$ cat src/rtl/cpu_ctrl_pkg.sv
// ============================================================================
// Module      : cpu_ctrl_pkg
// Description : Shared state encodings for the processor step sequencer.
// Revision    : 1.0 - initial release
// ============================================================================
`default_nettype none

package cpu_ctrl_pkg;

    localparam int STATE_W = 2;

    typedef enum logic [STATE_W-1:0] {
        ST_HALT = 2'd0,
        ST_RUN  = 2'd1,
        ST_BRK  = 2'd2
    } state_t;

endpackage

`default_nettype wire

$ cat src/rtl/key_debounce.sv
// ============================================================================
// Module      : key_debounce
// Description : Synchronises and debounces an active-low key; one-cycle press.
// Revision    : 1.0 - initial release
// ============================================================================
`default_nettype none

module key_debounce #(
    parameter int DEBOUNCE_CYCLES = 500000
) (
    input  logic clk,
    input  logic rst,
    input  logic key_n,
    output logic press
);

    localparam int c_cnt_w = $clog2(DEBOUNCE_CYCLES + 1);

    logic               r_sync1;
    logic               r_sync2;
    logic               r_level;
    logic [c_cnt_w-1:0] r_cnt;
    logic               r_press;
    logic               w_accept;

    // The level flips on the last counting edge, so press can be registered
    // alongside it without adding a cycle of latency.
    assign w_accept = (r_sync2 != r_level) &&
                      (r_cnt == c_cnt_w'(DEBOUNCE_CYCLES - 1));

    always_ff @(posedge clk) begin
        if (rst) begin
            r_sync1 <= 1'b1;
            r_sync2 <= 1'b1;
            r_level <= 1'b1;
            r_cnt   <= '0;
            r_press <= 1'b0;
        end else begin
            r_sync1 <= key_n;
            r_sync2 <= r_sync1;
            r_press <= w_accept && r_level;
            if (r_sync2 == r_level) begin
                r_cnt <= '0;
            end else if (w_accept) begin
                r_level <= r_sync2;
                r_cnt   <= '0;
            end else begin
                r_cnt <= r_cnt + c_cnt_w'(1);
            end
        end
    end

    assign press = r_press;

endmodule

`default_nettype wire

$ cat src/rtl/cpu_step.sv
// ============================================================================
// Module      : cpu_step_controller
// Description : Issues the processor clock-enable from key, free-run or break.
// Revision    : 1.0 - initial release
// ============================================================================
`default_nettype none

module cpu_step_controller
    import cpu_ctrl_pkg::*;
#(
    parameter int PC_W            = 8,
    parameter int CNT_W           = 16,
    parameter int DEBOUNCE_CYCLES = 500000,
    parameter int RUN_DIV         = 25000000
) (
    input  logic               clk,
    input  logic               rst,
    input  logic               key_n,
    input  logic               run,
    input  logic               brk_en,
    input  logic [PC_W-1:0]    brk_pc,
    input  logic [PC_W-1:0]    pc,
    output logic               cpu_step,
    output logic [STATE_W-1:0] state,
    output logic               brk_hit,
    output logic [CNT_W-1:0]   instr_cnt
);

    localparam int c_timer_w = $clog2(RUN_DIV);

    state_t               r_state;
    state_t               w_state_next;
    logic [c_timer_w-1:0] r_timer;
    logic [c_timer_w-1:0] w_timer_next;
    logic                 r_step;
    logic                 w_step_next;
    logic [CNT_W-1:0]     r_cnt;
    logic                 w_press;

    key_debounce #(
        .DEBOUNCE_CYCLES(DEBOUNCE_CYCLES)
    ) u_key_debounce (
        .clk   (clk),
        .rst   (rst),
        .key_n (key_n),
        .press (w_press)
    );

    always_ff @(posedge clk) begin
        if (rst) begin
            r_state <= ST_HALT;
            r_timer <= '0;
            r_step  <= 1'b0;
            r_cnt   <= '0;
        end else begin
            r_state <= w_state_next;
            r_timer <= w_timer_next;
            r_step  <= w_step_next;
            if (r_step) begin
                r_cnt <= r_cnt + CNT_W'(1);
            end
        end
    end

    always_comb begin
        w_state_next = r_state;
        w_timer_next = r_timer;
        w_step_next  = 1'b0;
        case (r_state)
            ST_HALT: begin
                if (run) begin
                    w_state_next = ST_RUN;
                    w_timer_next = '0;
                end else if (w_press) begin
                    w_step_next = 1'b1;
                end
            end
            ST_RUN: begin
                // Leaving RUN outranks a due pulse so the switch stops cleanly.
                if (!run) begin
                    w_state_next = ST_HALT;
                end else if (r_timer == c_timer_w'(RUN_DIV - 1)) begin
                    w_timer_next = '0;
                    if (brk_en && (pc == brk_pc)) begin
                        w_state_next = ST_BRK;
                    end else begin
                        w_step_next = 1'b1;
                    end
                end else begin
                    w_timer_next = r_timer + c_timer_w'(1);
                end
            end
            ST_BRK: begin
                if (w_press) begin
                    w_step_next  = 1'b1;
                    w_state_next = ST_HALT;
                end else if (!run) begin
                    w_state_next = ST_HALT;
                end
            end
            default: begin
                w_state_next = ST_HALT;
            end
        endcase
    end

    assign cpu_step  = r_step;
    assign state     = r_state;
    assign brk_hit   = (r_state == ST_BRK);
    assign instr_cnt = r_cnt;

endmodule

`default_nettype wire

$ cat config.mk
export PLATFORM = ihp-sg13g2
export DESIGN_NAME = cpu_step_controller
export DESIGN_NICKNAME = d
export VERILOG_FILES = /design/src/rtl/cpu_ctrl_pkg.sv /design/src/rtl/key_debounce.sv /design/src/rtl/cpu_step.sv
export SDC_FILE = /design/constraint.sdc
export NUM_CORES = 1
export LEC_CHECK = 0
export ABC_AREA = 1
export BUFFER_PORTS_ARGS = -buffer_cell sg13g2_buf_2
export CAP_MARGIN = 20
export CORE_ASPECT_RATIO = 1.1
export CORE_MARGIN = 17
export CORE_UTILIZATION = 58
export CTS_CLUSTER_DIAMETER = 50
export DETAILED_ROUTE_END_ITERATION = 12
export GPL_TIMING_DRIVEN = 0
export PLACE_DENSITY = 0.82
export SLEW_MARGIN = 10
export SYNTH_ARGS = -nofsm -noshare
export SYNTH_HDL_FRONTEND = slang
export SYNTH_SLANG_ARGS = --single-unit
$ cat constraint.sdc
create_clock -name clk -period 1.8 [get_ports clk]
set_input_delay 0.09 -clock clk [delete_from_list [all_inputs] [get_ports clk]]
set_output_delay 0.09 -clock clk [all_outputs]
set_load 0.01 [all_outputs]
==> impl_results.md, run 1 <==
- Largest family of logic cells by synthesized area: simple AND/OR/NAND/NOR gates
- DP Wirelength: 8060 um
- Switching fraction of total power: 0.152
- Max-fanout violation count: 1
- Clock Sinks: 67
- Failing checks: max-fanout violations
- Design Area, Final: 7620 um2
- H-tree depth: 4
- Critical Path RT: 2010 ps
- Starting Density: 0.596
- Final net count: 580
- Placed insts: 526
- Critical path endpoint category: flip-flop
- Post-route DRC: 0
- TritonCTS clock tree: done
- Well-tap cell count: 0
- Dominant cells by area after synthesis: dfrbpq_1 53%, nor2_1 7.7%, nor3_1 7.4%
- Complex-gate fraction of the synthesized area: 0.0422
- Post-synthesis cell area: 6150 um2
- WS Path Type: flip-flop to flip-flop
- Synth top area share: 0.534
- Die height: 142 um
- Number of global-route vias before repair: 2960
- Post-synthesis sequential area ratio: 0.534
- First-pass GRT wire length: 17200 um
- Core area: 10300 um2
- GR Util Metal4: 0.00359
- Ant. Diodes: 0
- CP peak stage delay: 220 ps
- Cell variety after synth: 23
- Post-synth top area cell: dfrbpq_1
- Multiplexer share of the synthesized area: 0
- Fin cells: 570
- Reg area: 3280 um2
- Final min period: 1710 ps
- Placed Area: 7030 um2
- CP Cell Sequence: nand3_1 -> nor3_2 -> nand4_1 -> nor3_2 -> nand4_1 -> buf_2 -> nor3_2 -> nand3_1 -> nand2b_1 -> nor2b_1
- Total grt overflow: 0
- Switch Pwr: 491 uW
- Part of the power in registers: 0.625
- Reg2reg setup slack: 90 ps
- Final Cycle Share: 0.952
- Clk network pwr share: 0.345
- Area delta synth->final: 24.0%
- CP most frequent cell: nor3_2
- Post-synthesis simple-gate area fraction: 0.338
- Peak supply drop: 3.83 mV
- CTS Root Cell: buf_4
- Via/cell ratio: 5.31
- Total track usage: 0.0817
- XOR/XNOR Fraction of Synth Area: 0.0212
- Fmax achieved: 0.584 GHz
- Synth Register Bits: 67
- Synth Warn #: 1
- I/O Buffers: 40
- Routed via count: 3027
- Min Hold Slack: 25.4 ps
- P_int: 2.74 mW
- Max cap viols: 0
- Initial DRC Count: 239
- Proportion of layout cells with a drive suffix above 1: 0.132
- Final setup vio count: 0
- Final Hold Vio Count: 0
- Fillers: 478
- Slew Limit Fails: 0
- Gp weighted congestion: 0.492
- Worst clock skew: 6.53 ps
- Clock buffer depth: 2
- HP Class: primary input to flip-flop
- Multi-input gate area: 2480 um2
- Grt Metal3 use: 0.113
- Status: finished with violations
- Crit-path max FO: 5
- CTS Buf Count: 17
- RSZ-0062 raised after global routing: yes
- Pin count of the biggest net entering global routing: 17
- Slew Limit Headroom: 0.871
- Die footprint: 18800 um2
- Slew @ Worst Pin: 324 ps
- Power per cell area: 424 nW/um2
- Antenna Nets Post-Route: 0
- Design Power: 3.23 mW
- Startpoint types: flip-flop
- Site Rows: 28
- # IOs: 41
- WL/cell: 18.1 um
- Drt first pass iters: 4
- Leakage power: 202 nW
- Die Wd: 132 um
- Clock slew at reported path FFs: 30 ps
- Combinational share of power: 0.030
- Busiest grt layer: Metal2
- Crit path arrival time: 1930 ps
- Global routing usage on Metal2: 0.227
- Cell count after synthesis: 414
- Avg Cell Area, Syn: 14.9 um2
- Routed Wire Length: 10300 um
- Slowest cell on crit path: nand4_1
- Antenna violations before repair: 0
- Clk Latency, worst-skew pair: 340 ps
-- cells in the mapped netlist (all sizes together) --
| cell type | count |
|---|---|
| a21oi | 16 |
| a221oi | 1 |
| and2 | 7 |
| and3 | 2 |
| buf | 5 |
| dfrbpq | 67 |
| inv | 65 |
| nand2 | 47 |
| nand2b | 9 |
| nand3 | 22 |
| nand4 | 11 |
| nor2 | 68 |
| nor2b | 7 |
| nor3 | 57 |
| nor4 | 9 |
| o21ai | 11 |
| tiehi | 1 |
| xnor2 | 5 |
| xor2 | 4 |
-- layout by cell type (no fill, tap or decap), types with 3 or more instances in the layout --
| master | Yosys | final |
|---|---|---|
| nand2b_1 | 9 | 9 |
| buf_8 | 0 | 16 |
| xor2_1 | 4 | 4 |
| nor3_2 | 7 | 8 |
| buf_2 | 0 | 42 |
| tiehi | 1 | 67 |
| and2_1 | 7 | 7 |
| nor2_2 | 3 | 3 |
| dfrbpq_1 | 67 | 67 |
| nand4_1 | 11 | 11 |
| nor2b_1 | 5 | 4 |
| nor2b_2 | 2 | 3 |
| buf_1 | 5 | 22 |
| nand2_1 | 45 | 45 |
| inv_1 | 65 | 78 |
| o21ai_1 | 11 | 11 |
| nor4_1 | 9 | 9 |
| nor3_1 | 50 | 49 |
| nor2_1 | 65 | 65 |
| a21oi_1 | 16 | 16 |
| xnor2_1 | 5 | 5 |
| nand3_1 | 22 | 22 |
-- power groups by stage --
stage	Combinational [mW]	Clock (mW)	Sequential [mW]
6_report	0.0981	1.11	2.02
5_1_grt	0.111	1.21	2.02
4_1_cts	0.0953	1.14	2.02
3_5_place_dp	0.0937	0	2.04
3_3_place_gp	0.0878	0	2.04
2_1_floorplan	0.0561	0	2.04
-- worst max-delay path: cells and delay by family, from the launching register on --
| family | cells | cell delay (ps) |
|---|---|---|
| buffers and inverters | 1 | 130 |
| and+or+nand+nor | 9 | 1250 |
| DFF | 1 | 210 |
-- cell type report --
class                      instances  share of cell area
multi-input combinational        276               0.325
sequential                        67               0.431
timing repair buffer              60              0.0683
tie                               67              0.0638
inverter                          65              0.0464
buffer                             5             0.00476
clock inverter                    13             0.00928
clock buffer                      17              0.0514
-- registers in the layout, summed over array words and instances, names as in the netlist --
register	count
r_timer	25
u_key_debounce.r_cnt	19
instr_cnt	16
state	2
cpu_step	1
u_key_debounce.press	1
u_key_debounce.r_level	1
u_key_debounce.r_sync1	1
u_key_debounce.r_sync2	1
-- worst paths after layout --
| check | from | endpoint | cells after the start |
|---|---|---|---|
| setup / recovery | u_key_debounce.r_cnt[0] | u_key_debounce.r_cnt[18] | 10 |
| hold / removal | rst | state[1] | 4 |
| setup reg to reg | u_key_debounce.r_cnt[0] | u_key_debounce.r_cnt[18] | 10 |
| hold reg to reg | u_key_debounce.r_cnt[0] | u_key_debounce.r_cnt[0] | 1 |
-- logic make-up after synthesis --
group	after synthesis
xor gates and xnor gates	9
and+or+nand+nor	239
other	1
buffers and inverters	70
DFF	67
AOI/OAI and AO/OA	28
-- through the flow --
step / worst slack (ps) / setup TNS (ps) / util
3_3_place_gp: 118 / 0 / 0.678
2_1_floorplan: 330 / 0 / -
3_5_place_dp: 59.6 / 0 / 0.682
4_1_cts: 33.7 / 0 / 0.729
6_report: 86.6 / 0 / 0.739
5_1_grt: -103 / -179 / 0.739
-- routing by layer --
layer / wire [um] / part of all wire
Metal5: 1 / 0.000097
Metal3: 3990 / 0.39
Metal4: 564 / 0.055
Metal2: 5760 / 0.56
-- timing repair --
| item | CTS | global route |
|---|---|---|
| setup endpoints to repair | 0 | 13 |
| setup buffers | 0 | 13 |
| resized for setup | 0 | 2 |
| hold buffers | 1 | 0 |
| hold endpoints to repair | 1 | 0 |
Note: power is estimated with default switching activity, not from simulation.
==> run 2: changes to the inputs <==
Settings changed: CTS_BUF_LIST set to sg13g2_buf_8 sg13g2_buf_16, PLACE_DENSITY 0.82 to 0.81.
==> run 2 against run 1 <==
- the run still ends with max-fanout violations unresolved
- die area is the same
- global-route usage fell by 0.11 points
- utilization is 3.7 points higher
- critical path depth grew 1
- first-iteration DRC count is 26% lower
- cell count grew 0.53%
- hold slack improved by 59 ps
- sequential share of layout area down 2.0 points
- largest cell class unchanged
- largest power group unchanged
==> impl_results.md, run 2 (synthesized netlist as in run 1, its figures left out) <==
- Status: finished with violations
- Failing checks: max-fanout violations
- TNS Setup: 0 ps (unchanged)
- Critical path endpoint category: flip-flop
- Peak supply drop: 4.77 mV (+25%)
- Site Rows: 28 (unchanged)
- Final Cycle Share: 0.975 (+0.0227)
- Critical path endpoint: u_key_debounce.r_cnt[18]
- Startpoint types: flip-flop
- Die Wd: 132 um (unchanged)
- Crit-path max FO: 4 (-1)
- First-pass GRT wire length: 16900 um (-1.3%)
- RSZ-0062 raised after global routing: yes
- Number of global-route vias before repair: 2995 (+1.2%)
- I/O Buffers: 40 (unchanged)
- Max-fanout violation count: 1 (unchanged)
- Slowest cell on crit path: nand4_1
- Antenna violations before repair: 0 (unchanged)
- Drt first pass iters: 4 (unchanged)
- Die footprint: 18800 um2 (unchanged)
- Ant. Diodes: 0 (unchanged)
- Worst clock skew: 5.29 ps (-1.24 ps)
- Via/cell ratio: 5.29 (-0.46%)
- WS Path Type: flip-flop to flip-flop
- Power per cell area: 499 nW/um2 (+18%)
- Buffers and inverters on the worst path: 2 (+1)
- Antenna Nets Post-Route: 0 (unchanged)
- Total grt overflow: 0 (unchanged)
- CP Cell Sequence: nand3_1 -> nor3_2 -> nand4_1 -> buf_2 -> nor3_2 -> nand4_1 -> nor3_2 -> buf_2 -> nand4_1 -> nand2_1 -> nor2b_1
- Area delta synth->final: 30.2%
- Crit path arrival time: 1930 ps (about the same)
- Slew @ Worst Pin: 336 ps (+11.8 ps)
- WL/cell: 18.3 um (+1.3%)
- Routed Wire Length: 10500 um (+1.8%)
- Final net count: 583 (+0.52%)
- Pin count of the biggest net entering global routing: 17 (unchanged)
- Clock Sinks: 67 (unchanged)
- Clock buffer depth: 2 (unchanged)
- Reg2reg end: u_key_debounce.r_cnt[18]
- TritonCTS clock tree: done
- Min Hold Slack: 84.7 ps (+59.3 ps)
- Leakage power: 189 nW (-6.2%)
- R2R Path Start: u_key_debounce.r_cnt[0]
- Levels on crit path: 11 (+1)
- FF-to-FF path depth: 11 (+1)
- Reg2reg setup slack: 50 ps (-40 ps)
- Critical Path Start: u_key_debounce.r_cnt[0]
- Clk Latency, worst-skew pair: 290 ps (-50 ps)
- # IOs: 41 (unchanged)
- CTS Root Cell: buf_8
- Largest register FFs: 25 (unchanged)
- Clock slew at reported path FFs: 30 ps (about the same)
- DP Wirelength: 7840 um (-2.7%)
- Well-tap cell count: 0 (unchanged)
- Post-route DRC: 0 (unchanged)
- Routed via count: 3029 (+0.066%)
- Final Hold Vio Count: 0 (unchanged)
- Total track usage: 0.0807 (-0.00109)
- Most common cell after layout, fill and taps aside: inv_1
- H-tree depth: 4 (unchanged)
- Initial DRC Count: 177 (-26%)
- Delay-heaviest family, CP: simple AND/OR/NAND/NOR gates
- Die height: 142 um (unchanged)
- Slew Limit Fails: 0 (unchanged)
- Gp weighted congestion: 0.490 (-0.30%)
- Final setup vio count: 0 (unchanged)
- Fmax achieved: 0.570 GHz (-2.3%)
- Most frequent cells in the layout: 78 x inv_1, 67 x tiehi, 66 x dfrbpq_1
- Max cap viols: 0 (unchanged)
- Largest Register: r_timer
- Critical Path RT: 1980 ps (-30 ps)
- Final min period: 1750 ps (+40.9 ps)
- Starting Density: 0.596 (unchanged)
- Core area: 10300 um2 (unchanged)
- Slew Limit Headroom: 0.866 (-0.00470)
- HP Class: primary input to flip-flop
- Final core occ: 0.776 (+0.0373)
- CTS Buf Count: 17 (unchanged)
- Proportion of layout cells with a drive suffix above 1: 0.134 (+0.00280)
- CP peak stage delay: 250 ps (+30 ps)
[run 2: area by class of cell]
type                            count  area (um2)
Buffer                              5        36.3
Tie cell                           67         486
Sequential cell                    67        3280
Timing Repair Buffer               63         543
Clock inverter                     13        70.8
Inverter                           65         354
Multi-Input combinational cell    276        2480
Clock buffer                       17         749
Fill cell                         455        2310
[run 2: timing repair]
action,in CTS,in global routing
gates resized for setup,0,4
setup buffers,0,16
hold endpoints to repair,1,0
setup endpoints to repair,0,13
hold buffers,1,0
[run 2: worst min path at each step]
stage | start | to | slack, ps | depth (start not counted)
CTS | rst | state[1] | 80 | 4
floorplan | key_n | u_key_debounce.r_sync1 | 190 | 1
detailed placement | key_n | u_key_debounce.r_sync1 | 250 | 2
global placement | key_n | u_key_debounce.r_sync1 | 250 | 2
finish | rst | state[1] | 80 | 4
global route | rst | state[1] | 100 | 4
[run 2: power by group]
group          internal [mW]  switching (mW)
Combinational         0.0331          0.0658
Sequential              2.02         0.00372
Clock                   1.35           0.524
[run 2: metrics by stage]
step | cell area, um2 | cells | setup slack, ps | power [mW]
finish | 8010 | 573 | 45.8 | 3.99
global route | 8010 | 573 | -139 | 4.10
CTS | 7870 | 557 | 42.1 | 4.02
detailed placement | 7030 | 526 | 76.6 | 2.13
global placement | 6990 | 520 | 124 | 2.13
floorplan | 6630 | 480 | 330 | 2.09
[run 2: worst min-delay path: cells and delay by family]
family,cells,cell delay [ps]
compound gates,1,40
simple gates,1,70
buf+inv,2,130
[run 2: routing by layer]
layer   up-vias  track usage  wire length (um)
Metal1     1644            -                 -
Metal2     1293        0.223              5800
Metal3       92        0.112              4110
Metal4        0      0.00385               590
Metal5        -            0                 0
